### src/rtl/rr_quantum_arbiter.sv
// Round-robin arbiter: 4 requesters share one resource, tenure capped at QUANTUM ready beats.
// Ports: clk, rst (async active-low), req, req_en, res_ready -> grant, grant_id, grant_valid, expired.
module rr_quantum_arbiter #(
  parameter int QUANTUM = 8,
  parameter int CW      = 4
) (
  input  logic       clk,
  input  logic       rst,
  input  logic [3:0] req,
  input  logic [3:0] req_en,
  input  logic       res_ready,
  output logic [3:0] grant,
  output logic [1:0] grant_id,
  output logic       grant_valid,
  output logic       expired
);

  typedef enum logic {
    IDLE,
    GRANT
  } state_t;

  state_t        state, state_n;
  logic [1:0]    owner, owner_n;
  logic [CW-1:0] cnt, cnt_n;

  logic [3:0] elig;
  logic [1:0] win;
  logic [1:0] idx;
  logic       found;
  logic       last_beat;
  logic       rel;
  logic       tend;
  logic       exp_n;

  assign elig = req & req_en;

  // owner doubles as last_owner: search from owner+1, owner checked last
  always_comb begin
    found = 1'b0;
    win   = '0;
    idx   = '0;
    for (int k = 0; k < 4; k++) begin
      idx = owner + 2'(k + 1);
      if (!found && elig[idx]) begin
        found = 1'b1;
        win   = idx;
      end
    end
  end

  assign last_beat = res_ready && (cnt == CW'(QUANTUM - 1));
  assign rel       = !req[owner];
  assign tend      = (state == GRANT) && (rel || last_beat);
  // a release in the same cycle as the last beat is not an expiry
  assign exp_n     = (state == GRANT) && !rel && last_beat;

  always_comb begin
    state_n = state;
    owner_n = owner;
    cnt_n   = cnt;
    unique case (state)
      IDLE: begin
        if (found) begin
          state_n = GRANT;
          owner_n = win;
          cnt_n   = '0;
        end
      end
      GRANT: begin
        if (tend) begin
          cnt_n = '0;
          if (found) begin
            owner_n = win;
          end else begin
            state_n = IDLE;
          end
        end else if (res_ready) begin
          cnt_n = cnt + 1'b1;
        end
      end
    endcase
  end

  always_ff @(posedge clk or negedge rst) begin
    if (!rst) begin
      state       <= IDLE;
      owner       <= 2'd3;
      cnt         <= '0;
      grant       <= '0;
      grant_id    <= '0;
      grant_valid <= 1'b0;
      expired     <= 1'b0;
    end else begin
      state       <= state_n;
      owner       <= owner_n;
      cnt         <= cnt_n;
      grant       <= (state_n == GRANT) ? (4'b0001 << owner_n) : 4'b0000;
      grant_id    <= (state_n == GRANT) ? owner_n : 2'd0;
      grant_valid <= (state_n == GRANT);
      expired     <= exp_n;
    end
  end

endmodule

### config.mk
export PLATFORM = asap7
export DESIGN_NAME = rr_quantum_arbiter
export DESIGN_NICKNAME = d
export VERILOG_FILES = /design/src/rtl/rr_quantum_arbiter.sv
export SDC_FILE = /design/constraint.sdc
export NUM_CORES = 1
export LEC_CHECK = 0
export BUFFER_PORTS_ARGS = -buffer_cell BUFx2_ASAP7_75t_R
export CORE_UTILIZATION = 55
export CORNER = BC
export CTS_CLUSTER_DIAMETER = 8
export DETAILED_ROUTE_END_ITERATION = 10
export PLACE_DENSITY = 0.79
export SLEW_MARGIN = 20
export SYNTH_ARGS = -nofsm -noshare
export SYNTH_HDL_FRONTEND = slang
export SYNTH_SLANG_ARGS = --single-unit
### constraint.sdc
# times in ps, capacitances in fF
create_clock -name clk -period 540 [get_ports clk]
set_input_delay 54 -clock clk [delete_from_list [all_inputs] [get_ports clk]]
set_output_delay 54 -clock clk [all_outputs]
set_load 0.5 [all_outputs]
### asap7_excerpts/config.mk
# Excerpt of asap7/config.mk
# The design's config.mk overrides what is set with ?=.
export DONT_USE_CELLS          = *x1p*_ASAP7* *xp*_ASAP7*
export DONT_USE_CELLS          += SDF* ICG*
export PLACE_DENSITY ?= 0.60
export MIN_ROUTING_LAYER       ?= M2
export MIN_CLK_ROUTING_LAYER   ?= M4
export MAX_ROUTING_LAYER       ?= M7
### asap7_excerpts/tech.lef
# Excerpt of asap7/lef/asap7_tech_1x_201209.lef
LAYER M1
  TYPE ROUTING ;
  DIRECTION VERTICAL ;
  PITCH 0.036 ;
  WIDTH 0.018 ;
END M1
LAYER M2
  TYPE ROUTING ;
  DIRECTION HORIZONTAL ;
  WIDTH 0.018 ;
  PITCH 0.045 0.036 ;
END M2
LAYER M3
  TYPE ROUTING ;
  DIRECTION VERTICAL ;
  PITCH 0.036 ;
  WIDTH 0.018 ;
END M3
LAYER M4
  TYPE ROUTING ;
  DIRECTION HORIZONTAL ;
  PITCH 0.048 ;
  WIDTH 0.024 ;
END M4
LAYER M5
  TYPE ROUTING ;
  DIRECTION VERTICAL ;
  PITCH 0.048 ;
  WIDTH 0.024 ;
END M5
LAYER M6
  TYPE ROUTING ;
  DIRECTION HORIZONTAL ;
  PITCH 0.064 ;
  WIDTH 0.032 ;
END M6
LAYER M7
  TYPE ROUTING ;
  DIRECTION VERTICAL ;
  PITCH 0.064 ;
  WIDTH 0.032 ;
  TYPE ROUTING ;
  DIRECTION VERTICAL ;
END M7
# Excerpt of asap7/lef/asap7sc7p5t_28_R_1x_220121a.lef
SITE asap7sc7p5t
  CLASS CORE ;
  SIZE 0.054 BY 0.270 ;
END asap7sc7p5t
### asap7_excerpts/setRC.tcl
# Excerpt of asap7/setRC.tcl
# kohm/um and fF/um, for estimates until the routed wires are extracted.
set_layer_rc -layer M2 -resistance 4.62311E-02 -capacitance 1.84542E-01
set_layer_rc -layer M3 -resistance 3.63251E-02 -capacitance 1.53955E-01
set_layer_rc -layer M4 -resistance 2.03083E-02 -capacitance 1.89434E-01
set_layer_rc -layer M5 -resistance 1.93005E-02 -capacitance 1.71593E-01
set_layer_rc -layer M6 -resistance 1.18619E-02 -capacitance 1.76146E-01
set_layer_rc -layer M7 -resistance 1.25311E-02 -capacitance 1.47030E-01
set_wire_rc -signal -resistance 3.23151E-02 -capacitance 1.73323E-01
set_wire_rc -clock -resistance 5.13971E-02 -capacitance 1.44549E-01
### asap7_excerpts/cells.lib
/* Parts of the Liberty data used for synthesis and timing (excerpt, values as in the source). It
   holds, for a selection of cell families, the type with the most instances after synthesis (run
   1). It also covers part of the worst setup path after synthesis (run 1). Delay tables are given
   for some arcs of that path, cut to the rows and columns near its slews and loads. Where several
   tables fit an arc's edges, the slowest sets its delay; tables that set no delay on this path are
   left out. Units and nominal conditions, the same in each file, are given once. Other cells,
   attributes and tables are omitted. */
/* asap7/lib/NLDM/asap7sc7p5t_AO_RVT_FF_nldm_211120.lib.gz */
library (asap7sc7p5t_AO_RVT_FF_nldm_211120) {
  delay_model : table_lookup;
  capacitive_load_unit (1,ff);
  leakage_power_unit : "1pW";
  time_unit : "1ps";
  voltage_unit : "1V";
  nom_temperature : 0;
  nom_voltage : 0.77;
  operating_conditions (PVT_0P77V_0C) {
    process : 1;
    temperature : 0;
    voltage : 0.77;
  }
  cell (AO21x1_ASAP7_75t_R) {
    area : 0.08748;
    leakage_power () {
      value : 82.0151;
    }
    pin (Y) {
      direction : output;
      function : "(A1 * A2) + (B)";
    }
    pin (A1) {
      direction : input;
      capacitance : 0.620008;
    }
    pin (A2) {
      direction : input;
      capacitance : 0.634173;
    }
    pin (B) {
      direction : input;
      capacitance : 0.634463;
    }
  }
}
/* asap7/lib/NLDM/asap7sc7p5t_INVBUF_RVT_FF_nldm_220122.lib.gz */
library (asap7sc7p5t_INVBUF_RVT_FF_nldm_211120) {
  lu_table_template (delay_template_7x7_x1) {
    variable_1 : input_net_transition;
    variable_2 : total_output_net_capacitance;
  }
  cell (INVx1_ASAP7_75t_R) {
    area : 0.04374;
    leakage_power () {
      value : 32.6162;
    }
    pin (Y) {
      direction : output;
      function : "!A";
    }
    pin (A) {
      direction : input;
      capacitance : 0.683716;
    }
  }
  cell (INVx4_ASAP7_75t_R) {
    area : 0.08748;
    pin (Y) {
      direction : output;
      function : "!A";
      timing () {
        related_pin : "A";
        timing_sense : negative_unate;
        timing_type : combinational;
        cell_rise (delay_template_7x7_x1) {
          index_1 ("10, 20, 40, 80");
          index_2 ("2.88, 5.76");
          values ( \
            "6.37304, 8.66203", \
            "8.36715, 11.3592", \
            "11.0882, 15.041", \
            "14.8616, 20.26" \
          );
        }
      }
    }
    pin (A) {
      direction : input;
      capacitance : 2.5933;
    }
  }
}
/* asap7/lib/NLDM/asap7sc7p5t_SIMPLE_RVT_FF_nldm_211120.lib.gz */
library (asap7sc7p5t_SIMPLE_RVT_FF_nldm_250407) {
  lu_table_template (delay_template_7x7) {
    variable_1 : input_net_transition;
    variable_2 : total_output_net_capacitance;
  }
  cell (AND2x2_ASAP7_75t_R) {
    area : 0.08748;
    cell_leakage_power : 91.3895;
    leakage_power () {
      value : 91.3895;
    }
    pin (Y) {
      direction : output;
      function : "(A * B)";
    }
    pin (A) {
      direction : input;
      capacitance : 0.565527;
    }
    pin (B) {
      direction : input;
      capacitance : 0.577011;
    }
  }
  cell (AND3x4_ASAP7_75t_R) {
    area : 0.20412;
    pin (Y) {
      direction : output;
      function : "(A * B * C)";
      timing () {
        related_pin : "A";
        timing_sense : positive_unate;
        timing_type : combinational;
        cell_rise (delay_template_7x7) {
          index_1 ("10, 20");
          index_2 ("2.88, 5.76, 11.52");
          values ( \
            "20.2761, 23.2272, 28.1232", \
            "23.0439, 25.983, 30.875" \
          );
        }
      }
    }
    pin (A) {
      direction : input;
      capacitance : 1.08526;
    }
    pin (B) {
      direction : input;
      capacitance : 1.04071;
    }
    pin (C) {
      direction : input;
      capacitance : 1.07619;
    }
  }
  cell (NAND2x1_ASAP7_75t_R) {
    area : 0.08748;
    cell_leakage_power : 73.0228;
    leakage_power () {
      value : 73.0228;
    }
    pin (Y) {
      direction : output;
      function : "(!A) + (!B)";
    }
    pin (A) {
      direction : input;
      capacitance : 1.07898;
    }
    pin (B) {
      direction : input;
      capacitance : 1.08055;
    }
  }
  cell (XNOR2x1_ASAP7_75t_R) {
    area : 0.17496;
    pin (Y) {
      direction : output;
      function : "(A * B) + (!A * !B)";
      timing () {
        related_pin : "B";
        timing_sense : positive_unate;
        timing_type : combinational;
        when : "A";
        cell_fall (delay_template_7x7) {
          index_1 ("5, 10");
          index_2 ("2.88, 5.76");
          values ( \
            "17.7088, 23.6464", \
            "19.374, 25.3237" \
          );
        }
      }
    }
    pin (A) {
      direction : input;
      capacitance : 1.68122;
    }
    pin (B) {
      direction : input;
      capacitance : 1.69924;
    }
  }
}
/* asap7/lib/NLDM/asap7sc7p5t_SEQ_RVT_FF_nldm_220123.lib */
library (asap7sc7p5t_SEQ_RVT_FF_nldm_220123) {
  lu_table_template (delay_template_7x7) {
    variable_1 : input_net_transition;
    variable_2 : total_output_net_capacitance;
  }
  cell (DFFASRHQNx1_ASAP7_75t_R) {
    area : 0.37908;
    leakage_power () {
      value : 190.671;
    }
    pin (QN) {
      direction : output;
      function : "IQN";
      timing () {
        related_pin : "CLK";
        timing_sense : non_unate;
        timing_type : rising_edge;
        cell_rise (delay_template_7x7) {
          index_1 ("5, 10");
          index_2 ("1.44, 2.88, 5.76");
          values ( \
            "40.4758, 46.3054, 55.9834", \
            "42.001, 47.8334, 57.5094" \
          );
        }
      }
    }
    pin (CLK) {
      direction : input;
      capacitance : 0.503152;
    }
    pin (D) {
      direction : input;
      capacitance : 0.623429;
    }
    pin (RESETN) {
      direction : input;
      capacitance : 0.802909;
    }
    pin (SETN) {
      direction : input;
      capacitance : 1.16446;
    }
    ff (IQN,IQNN) {
      clear : "!SETN";
      clocked_on : "CLK";
      next_state : "!D";
      preset : "!RESETN";
    }
  }
}
; ---- Word-level counts from Yosys, hierarchy flattened
; Index checks and enable logic that the tools add are counted.
[word_totals]
ff_bits = 14
word_cells = 63
[classes]
n_addsub = 4
magnitude_cmp = 4
eq_ne = 3
n_shift = 1
n_mux = 30
n_bitwise = 2
n_reduce_logical = 13
[ops]
columns = operator, n
row1 = $mux 4, 4
row2 = $mux 2, 7
row3 = $lt 2x3->1 const B, 4
row4 = $mux 1, 11
row5 = $bmux 1 s2, 5
row6 = $pmux 4 s2, 1
row7 = $logic_and 1x1->1, 7
row8 = $add 2x2->2 const B, 2
row9 = $add 4x1->4 const B, 1
row10 = $and 4x4->4, 1
row11 = $eq 4x3->1 const B, 1
row12 = $logic_not 1->1, 4
row13 = $pmux 2 s2, 1
row14 = $shl 1x2->4 const A, 1
row15 = $ne 3x2->1 const B, 1
row16 = $add 2x1->2 const B, 1
row17 = $ne 2x2->1 const B, 1
row18 = $pmux 1 s2, 1
row19 = $reduce_and 2->1, 1
row20 = $logic_or 1x1->1, 1
row21 = $not 1->1, 1

; ---- Logic depth before layout (Yosys ltp)
; Gate-level depths: netlist (run 1).
[depth]
ltp_word = 18
ltp_mapped = 8
mapped_depth_nobuf = 7

; ---- Worst setup path after synthesis (run 1)
; Ideal clock, no wire load.
[synth_timing]
kind = reg-to-reg
startpoint = register owner[1]
endpoint = register grant[1]
setup_ps = 14.7
arrival_time_ps = 198.2
t_required_ps = 525.3
slack_ps = 327.1
stages_incl_launch_ff = 9
n_path_buf = 1
synth_period_minus_slack_ps = 212.9
path_cell_list = DFFASRHQNx1 BUFx6f AND2x4 AOI211x1 OR4x2 AND4x2 XNOR2x1 INVx4 AND3x4
[synth_between]
elab_chain_cells = 18
[synth_lines]
columns = item, line
row1 = "start, declared", 24  ; logic [1:0] owner, owner_n;
row2 = "start signal, assigned", 96  ; owner <= owner_n;
row3 = $add 2x1->2, 44  ; idx = owner + 2'(k + 1);
row4 = $bmux 1 s2, 45  ; if (!found && elig[idx]) begin
row5 = $mux 1 (implied by the code), 45
row6 = $mux 1, 45
row7 = $logic_not 1->1, 45
row8 = $logic_and 1x1->1, 45
row9 = $mux 1, 45
row10 = $logic_not 1->1, 45
row11 = (+3 left out), n/a
row12 = $logic_and 1x1->1, 45
row13 = $mux 2 or $mux 1 (tied branches), 45
row14 = $mux 2, "64, 73"
row15 = $mux 2, 71  ; if (tend) begin
row16 = $pmux 2 s2 (*), 62  ; unique case (state)
row17 = named net owner_n[0], 24
row18 = $shl 1x2->4 (*), 98  ; grant <= (state_n == GRANT) ? (4'b0001 << owner_n) : 4'b0000;
row19 = $mux 4 (*), 98
row20 = "end signal, assigned", 98
row21 = "end, declared", 12  ; output logic [3:0] grant,
; Mark *: on every way through the listed nets, which the timed path passes. The rest lies on a longest branch. The select of a mux whose other input is x is not followed.
; A chain may end at the register's enable or synchronous reset.

; ---- Worst setup path after layout (run 1)
; Same ends and word-level chain as after synthesis.

; ---- The excerpt's cells in the synthesized netlist (run 1)
[synth_cell_usage]
columns = cell_type, n, total_area_um2
row1 = INVx1, 16, 0.700
row2 = DFFASRHQNx1, 14, 5.307
row3 = NAND2x1, 10, 0.875
row4 = AO21x1, 7, 0.612
row5 = AND2x2, 5, 0.437
row6 = AND3x4, 1, 0.204
row7 = XNOR2x1, 1, 0.175
row8 = INVx4, 1, 0.087
row9 = other types (27), 51, 5.963
row10 = all cells, 106, 14.361

; ---- Slew, load and delay along the worst setup path after synthesis (run 1)
; Ideal clock, no wire load.
[synth_path_start]
kind = reg-to-reg
launch_clock_arrival_ps = 0.0
[synth_path_arcs]
columns = cell_type, pins, edges, in_slew_ps, fanout, load_cap_fF, cell_delay_ps
row1 = DFFASRHQNx1, CLK->QN, rise->rise, 0.0, 4, 3.84, 48.0
row2 = BUFx6f, A->Y, rise->rise, 32.9, 10, 8.56, 20.7
row3 = AND2x4, B->Y, rise->rise, 12.6, 2, 1.85, 15.3
row4 = AOI211x1, B->Y, rise->fall, 6.9, 2, 1.22, 8.4
row5 = OR4x2, C->Y, fall->fall, 23.2, 4, 3.21, 38.2
row6 = AND4x2, C->Y, fall->fall, 16.9, 1, 1.70, 17.5
row7 = XNOR2x1, B->Y, fall->fall, 7.4, 3, 4.33, 21.5
row8 = INVx4, A->Y, fall->rise, 24.5, 4, 3.89, 10.1
row9 = AND3x4, A->Y, rise->rise, 12.0, 1, 0.62, 18.5
[synth_path_end]
arrival_time_ps = 198.2
t_required_ps = 525.3
slack_ps = 327.1

==> results of run 1 <==
==> cells by family after synthesis <==
| kind of cell | share of synthesized area, % |
|---|---|
| XOR/XNOR | 1.22 |
| other | 0.305 |
| buffers and inverters | 8.63 |
| AO/OA/AOI/OAI | 19.8 |
| AND/OR/NAND/NOR | 33.1 |
| flip-flops | 37.0 |
==> area by class of cell <==
cell class,instances,area (µm²)
Sequential cell,14,5.31
Timing Repair Buffer,18,1.31
Tap cell,36,1.05
Multi-Input combinational cell,69,7.77
Fill cell,128,7.32
Tie cell,14,0.612
Inverter,19,0.904
Clock buffer,4,0.394
==> per-stage QoR <==
step / util [%] / cell area (µm²) / instances
floorplan: - / 14.9 / 119
global placement: 68.7 / 17.0 / 170
detailed placement: 68.7 / 17.0 / 170
CTS: 70.3 / 17.4 / 174
global route: 70.3 / 17.4 / 174
finish: 70.3 / 17.4 / 174
==> power groups by stage <==
| stage | registers [µW] | clock network [µW] | logic, µW |
|---|---|---|---|
| 2_1_floorplan | 61.0 | 0 | 133 |
| 3_3_place_gp | 70.1 | 0 | 137 |
| 3_5_place_dp | 70.7 | 0 | 138 |
| 4_1_cts | 69.5 | 28.9 | 139 |
| 5_1_grt | 70.6 | 30.4 | 145 |
| 6_report | 69.4 | 28.8 | 138 |
==> cells in the mapped netlist, types with 2 or more instances <==
library cell / count
OR3x4: 2
OA21x2: 2
AND3x1: 4
AO21x1: 7
AND5x1: 2
NAND2x1: 10
AO211x2: 2
OR3x1: 2
OR4x2: 4
OAI21x1: 2
DFFASRHQNx1: 14
INVx2: 2
AND4x2: 3
AND2x4: 2
INVx1: 16
AND2x2: 5
AOI21x1: 3
AOI211x1: 2
AND4x1: 2
NOR2x1: 5
==> per-layer routing <==
metal  GRT usage (%)  up-vias  wire length (µm)
M6                 0        0                 0
M5              1.62        0                 9
M2              13.9      571                84
M4              2.50       16                23
M7                 0        -                 0
M1                 -      412                 -
M3              14.4       71               133
==> worst paths after layout <==
path                               start       end  slack, ps  cells after the start
worst max register to register  owner[1]  grant[1]        287                      7
worst max-delay path            owner[1]  grant[1]        287                      7
max in group asynchronous            rst  owner[0]        490                      1
min in group clk                  cnt[3]    cnt[3]         40                      1
worst min-delay path                 rst  grant[2]         24                      1
worst min register to register    cnt[3]    cnt[3]         40                      1
==> flip-flops by register name, summed over array words and instances, names as in the netlist <==
signal	count
cnt	4
expired	1
grant	4
grant_id	2
owner	2
state	1
==> worst max-delay path, stage by stage, from the launching register on <==
cell         delay (ps)
DFFASRHQNx1          77
INVx2                27
AOI211x1             23
OR4x2                40
AND4x2               18
XNOR2x1              22
INVx4                11
AND3x4               19
==> out/qor.txt, run 1 <==
status -> finished clean
worst setup slack after placement -> 293 ps
unrepaired setup endpoints after global routing -> no
horizontal extent of the die -> 7.11 µm
sequential fraction of design power -> 29.4%
number of global-route vias before repair -> 1,026
number of buffers inserted during clock tree synthesis -> 3
# Max-Cap Violations -> 0
summed negative setup slack over all endpoints -> 0 ps
Antenna Diode Count -> 0
number of buffers on the longest clock path -> 2
clock input transition at the sequential cells of the worst setup and hold paths -> 19 ps
number of synthesized register bits -> 14
overall die height -> 7.11 µm
Max VDD drop -> 4.84 mV
Psw -> 97.5 µW
First DRT Iteration DRCs -> 23
number of buffers added to fix hold violations after cts -> 0
Gate Count Post-Synth -> 106
Layout area overhead -> 20.8%
worst-skew pair later-pin latency -> 32 ps
Die Area -> 50.5 µm²
proportion of power drawn by the clock network -> 12.2%
Final Hold Fails -> 0
nets@finish -> 150
crit start category -> flop
kind of critical path -> reg2reg
final wirelength -> 250 µm
kind of end point of the critical path -> flop
routability-driven placement congestion ratio -> 0.485
worst min-delay path category -> in2async
pin count of the biggest net entering global routing -> 15
number of top-level pins -> 19
DR pass1 iterations -> 2
worst hold margin -> 24.4 ps
TritonCTS clock tree -> done
number of H-tree levels -> 1
number of instances resized during post-cts repair -> 0
total congestion overflow after global routing -> 0
static leakage -> 0.00871 µW
GR Util All Layers -> 6.69%
clock period minus final worst setup slack -> 253 ps
average wire per cell in the routed design -> 1.44 µm
global-route wire length before repair -> 434 µm
minimum setup slack in the final design -> 287 ps
Setup Buffers After CTS -> 0
Power per Cell Area -> 13,600 mW/mm²
clk_skew -> 2.36 ps
fraction of layout cells with a size suffix above 1 -> 35.5%
Post-DRT Antenna Nets -> 0
internal power of the cells -> 139 µW
detailed-route DRC error count -> 0
total of buffers placed on input and output ports -> 18
slew at the pin closest to its max-slew limit -> 84.7 ps
share of the cycle needed by the critical path after routing -> 46.9%
Seq/Total Area, Yosys -> 37.0%
leading post-synthesis cells by cell area -> DFFASRHQNx1 (37%), NAND2x1 (6.1%), INVx1 (4.9%), AO21x1 (4.3%), AO211x2 (3.2%)
total via count after detailed routing -> 1,070
share of total power consumed by net switching -> 41.2%
row count -> 18
commonest cells after routing, fill and taps aside -> BUFx2 (21), INVx1 (16), DFFASRHQNx1 (14), TIEHIx1 (14), NAND2x1 (10)
portion of total power attributed to combinational logic -> 58.4%
mean number of vias per cell -> 6.15
mean area per synthesized cell -> 0.135 µm²
main flop type after synthesis -> DFFASRHQNx1
Root Driver -> BUFx2
netlist area before placement -> 14.4 µm²
commonest non-fill, non-tap cell in the layout -> BUFx2
count of cell types in the netlist -> 35
Final Setup Violations -> 0
Total Power -> 236 µW
area inside the core boundary -> 24.7 µm²
biggest fanout along the worst timing path -> 13
Initial Util -> 58.2%
Yosys top cell area share -> 37.0%
critical path data arrival time -> 272 ps
fraction of registers with async set/reset -> 100%
Pins Over Slew Limit -> 0
count of synthesis-stage warnings from yosys -> 1
critical path required time -> 559 ps
worst slew slack as a fraction of its limit -> 73.5%
total number of clock tree sinks -> 14
half-perimeter wire length of the detailed placement result -> 204 µm
timing-limited maximum frequency -> 3950 MHz
leading area contributor after synthesis -> DFFASRHQNx1
(Power assumes the default switching activity.)
==> run 2, diff against run 1 <==
==> constraint.sdc (replaced) <==
# times in ps, capacitances in fF
create_clock -name clk -period 256 [get_ports clk]
set_input_delay 25.6 -clock clk [delete_from_list [all_inputs] [get_ports clk]]
set_output_delay 25.6 -clock clk [all_outputs]
set_load 0.5 [all_outputs]
==> out/qor.txt, run 2 (synthesized netlist as in run 1, its figures left out) <==
Antenna Diode Count -> 0
clk_skew -> 1.94 ps
Worst Reg2Reg Path Length in Cells -> 7
critical path required time -> 276 ps
number of buffers on the longest clock path -> 2
static leakage -> 0.00885 µW
biggest fanout along the worst timing path -> 10
Die Area -> 50.5 µm²
Core Util, Final -> 71.0%
detailed-route DRC error count -> 0
share of the cycle needed by the critical path after routing -> 90.6%
fraction of layout cells with a size suffix above 1 -> 36.4%
Layout area overhead -> 21.9%
TritonCTS clock tree -> done
worst min-delay path category -> in2async
First DRT Iteration DRCs -> 23
area inside the core boundary -> 24.7 µm²
clock input transition at the sequential cells of the worst setup and hold paths -> 19 ps
worst slew slack as a fraction of its limit -> 77.6%
# Max-Cap Violations -> 0
number of H-tree levels -> 1
status -> finished clean
critical path data arrival time -> 252 ps
worst-skew pair later-pin latency -> 31 ps
horizontal extent of the die -> 7.11 µm
total of buffers placed on input and output ports -> 18
timing-limited maximum frequency -> 4310 MHz
nets@finish -> 152
number of global-route vias before repair -> 1,031
row count -> 18
final std cell area, no fill -> 17.5 µm²
summed negative setup slack over all endpoints -> 0 ps
mean number of vias per cell -> 6.06
unrepaired setup endpoints after global routing -> no
count of placed standard cells including taps -> 171
Final Hold Fails -> 0
number of top-level pins -> 19
pin count of the biggest net entering global routing -> 15
Final Setup Violations -> 0
number of buffers inserted during clock tree synthesis -> 3
Power per Cell Area -> 28,700 mW/mm²
non-filler instance count after layout -> 176
average wire per cell in the routed design -> 1.42 µm
Max VDD drop -> 12.6 mV
commonest cells after routing, fill and taps aside -> BUFx2 (22), INVx1 (16), DFFASRHQNx1 (14), TIEHIx1 (14), NAND2x1 (10)
total via count after detailed routing -> 1,067
number of instances resized during post-cts repair -> 0
largest registers -> cnt x4, grant x4
total congestion overflow after global routing -> 0
kind of end point of the critical path -> flop
Pins Over Slew Limit -> 0
GR Util All Layers -> 6.59%
global-route wire length before repair -> 421 µm
Initial Util -> 58.2%
Root Driver -> BUFx2
half-perimeter wire length of the detailed placement result -> 205 µm
clock period minus final worst setup slack -> 232 ps
total number of clock tree sinks -> 14
slew at the pin closest to its max-slew limit -> 71.7 ps
crit start category -> flop
DR pass1 iterations -> 3
commonest non-fill, non-tap cell in the layout -> BUFx2
overall die height -> 7.11 µm
final wirelength -> 250 µm
Post-DRT Antenna Nets -> 0
routability-driven placement congestion ratio -> 0.492
worst hold margin -> 7.45 ps
total placed instance area -> 17.0 µm²
kind of critical path -> reg2reg
[run 2: cell types whose count changed in the layout (fill, tap and decap cells not counted), sizes merged]
cell	before	now
BUF	22	24
[run 2: layout make-up]
class                      count  area [µm²]
sequential                    14        5.31
multi-input combinational     69        7.77
tie                           14       0.612
clock buffer                   4       0.394
inverter                      19       0.904
fill                         143        7.16
tap                           36        1.05
timing repair buffer          20        1.47
[run 2: where the power goes]
group | leakage (µW) | switching (µW) | internal [µW] | total (µW)
Clock | 0.000283 | 26.7 | 33.3 | 60.0
Sequential | 0.00153 | 27.3 | 111 | 139
Combinational | 0.00703 | 154 | 151 | 304
[run 2: metrics by stage]
stage	power, µW	setup WS [ps]
2_1_floorplan	410	43.1
3_3_place_gp	438	30.8
3_5_place_dp	443	27.6
4_1_cts	503	25.8
5_1_grt	520	18.5
6_report	503	24.1
[run 2: path summary, 6_finish.rpt]
check / start / to / slack, ps
setup / recovery: owner[0] / grant[1] / 24
hold / removal: rst / grant[3] / 7
setup reg to reg: owner[0] / grant[1] / 24
hold reg to reg: cnt[3] / cnt[3] / 40
max in group asynchronous: rst / owner[1] / 221
min in group clk: res_ready / cnt[0] / 24
[run 2: worst max-delay path, stage by stage (launching register included)]
cell and delay, ps:
DFFASRHQNx1 71, INVx2 24, AOI211x1 14, OR4x2 39
AND4x2 18, XNOR2x1 22, INVx4 11, AND3x4 19
[run 2: metal layers]
layer	up-vias	wire length (µm)	global-route usage, %
M6	0	0	0
M3	60	131	14.2
M7	-	0	0
M1	417	-	-
M4	17	22	2.92
M5	0	13	2.65
M2	573	82	12.3
[run 2: what timing repair did]
action	4_1_cts	5_1_grt
setup buffers	0	0
hold buffers	1	0
endpoints found under the hold margin	12	0
==> run 3, diff against run 2 <==
==> constraint.sdc (replaced) <==
# times in ps, capacitances in fF
create_clock -name clk -period 256 [get_ports clk]
set_input_delay 51.2 -clock clk [delete_from_list [all_inputs] [get_ports clk]]
set_output_delay 51.2 -clock clk [all_outputs]
set_load 0.5 [all_outputs]
==> out/qor.txt, run 3 (synthesized netlist as in run 1, its figures left out) <==
biggest fanout along the worst timing path -> 10
First DRT Iteration DRCs -> 19
Setup Buffers After CTS -> 0
Initial Util -> 58.2%
grt M4 use -> 2.50%
number of top-level pins -> 19
slew at the pin closest to its max-slew limit -> 51.0 ps
detailed-route DRC error count -> 0
total congestion overflow after global routing -> 0
DR pass1 iterations -> 2
nets@finish -> 152
number of H-tree levels -> 1
Layout area overhead -> 22.0%
critical path data arrival time -> 251 ps
minimum setup slack in the final design -> 25.0 ps
share of the cycle needed by the critical path after routing -> 90.2%
final wirelength -> 244 µm
total number of clock tree sinks -> 14
Critical Path End -> grant[1]
clock input transition at the sequential cells of the worst setup and hold paths -> 18 ps
average wire per cell in the routed design -> 1.39 µm
kind of critical path -> reg2reg
number of buffers added to fix hold violations after cts -> 0
clock period minus final worst setup slack -> 231 ps
status -> finished clean
GR Util All Layers -> 6.41%
static leakage -> 0.00887 µW
launching element of the worst setup path -> owner[1]
worst slew slack as a fraction of its limit -> 84.1%
setup slack of the worst register-to-register path -> 25 ps
critical path required time -> 276 ps
Pins Over Slew Limit -> 0
area inside the core boundary -> 24.7 µm²
routability-driven placement congestion ratio -> 0.484
Max VDD drop -> 11.7 mV
TritonCTS clock tree -> done
Die Area -> 50.5 µm²
Power per Cell Area -> 28,800 mW/mm²
total of buffers placed on input and output ports -> 18
largest registers -> cnt x4, grant x4
overall die height -> 7.11 µm
number of global-route vias before repair -> 1,034
crit start category -> flop
fraction of layout cells with a size suffix above 1 -> 36.4%
clk_skew -> 2.00 ps
pin count of the biggest net entering global routing -> 15
M2 Usage GRT -> 12.3%
unrepaired setup endpoints after global routing -> no
commonest non-fill, non-tap cell in the layout -> BUFx2
kind of end point of the critical path -> flop
number of buffers inserted during clock tree synthesis -> 3
worst setup slack after placement -> 27.7 ps
M3 layer usage reported by global route -> 13.9%
capture point of the worst reg-to-reg path -> grant[1]
Final Hold Fails -> 0
worst min-delay path category -> in2async
Critical R2R Launch -> owner[1]
total via count after detailed routing -> 1,052
commonest cells after routing, fill and taps aside -> BUFx2 (21), INVx1 (16), DFFASRHQNx1 (14), TIEHIx1 (14), NAND2x1 (10)
row count -> 18
summed negative setup slack over all endpoints -> 0 ps
global-route wire length before repair -> 416 µm
Worst Reg2Reg Path Length in Cells -> 8
number of buffers on the longest clock path -> 2
worst-skew pair later-pin latency -> 31 ps
Antenna Diode Count -> 0
number of instances resized during post-cts repair -> 0
busiest layer in global routing -> M3
timing-limited maximum frequency -> 4330 MHz
Root Driver -> BUFx2
half-perimeter wire length of the detailed placement result -> 209 µm
mean number of vias per cell -> 5.98
Final Setup Violations -> 0
Post-DRT Antenna Nets -> 0
# Max-Cap Violations -> 0
filler cell count in the final layout -> 144
horizontal extent of the die -> 7.11 µm
run 3: cell types whose count changed in the layout (fill, tap and decap cells not counted):
| cell | delta |
|---|---|
| BUFx3 | +1 |
| BUFx2 | -1 |
run 3: worst min path at each step:
| stage | from | end | slack [ps] | cells past startpoint |
|---|---|---|---|---|
| after floorplan | rst | owner[0] | 25 | 0 |
| after global placement | cnt[3] | cnt[3] | 41 | 1 |
| after detailed placement | cnt[3] | cnt[3] | 40 | 1 |
| after CTS | rst | grant_id[0] | 23 | 1 |
| after global routing | rst | grant_id[0] | 22 | 1 |
| final | rst | grant[1] | 22 | 1 |
run 3: cell type report:
cell class	count	area (µm²)	share of cell area [%]
multi-input cells	69	7.77	44.3
inverters	19	0.904	5.16
repair buffers	20	1.49	8.49
tie cells	14	0.612	3.49
clock buffers	4	0.394	2.25
well taps	36	1.05	5.99
flip-flops and latches	14	5.31	30.3
run 3: metrics by stage:
stage               utilization (%)  area [µm²]  power, µW  hold slack [ps]  instances
finish                         71.0        17.5        506             22.2        176
global placement               69.4        17.1        443             40.6        172
global route                   71.0        17.5        522             21.9        176
floorplan                         -        14.9        410             25.4        119
CTS                            71.0        17.5        507             22.8        176
detailed placement             69.4        17.1        448             40.3        172
run 3: worst max-delay path, stage by stage, from the launching register on:
cell and delay [ps]:
DFFASRHQNx1 53, BUFx3 26, AND2x4 18, AOI211x1 9
OR4x2 40, AND4x2 18, XNOR2x1 22, INVx4 11
AND3x4 19
run 3: report_power, final:
part           leakage, µW  total, µW  internal, µW  switching, µW
sequential         0.00153        135           111           23.3
combinational      0.00705        312           154            158
clock             0.000283       59.3          33.3           26.0
total              0.00887        506           298            207
run 3: layer usage:
metal / vias to the layer above / routed length (µm)
M7: - / 0
M6: 0 / 0
M5: 0 / 12
M4: 17 / 22
M3: 60 / 129
M2: 559 / 79
M1: 416 / -
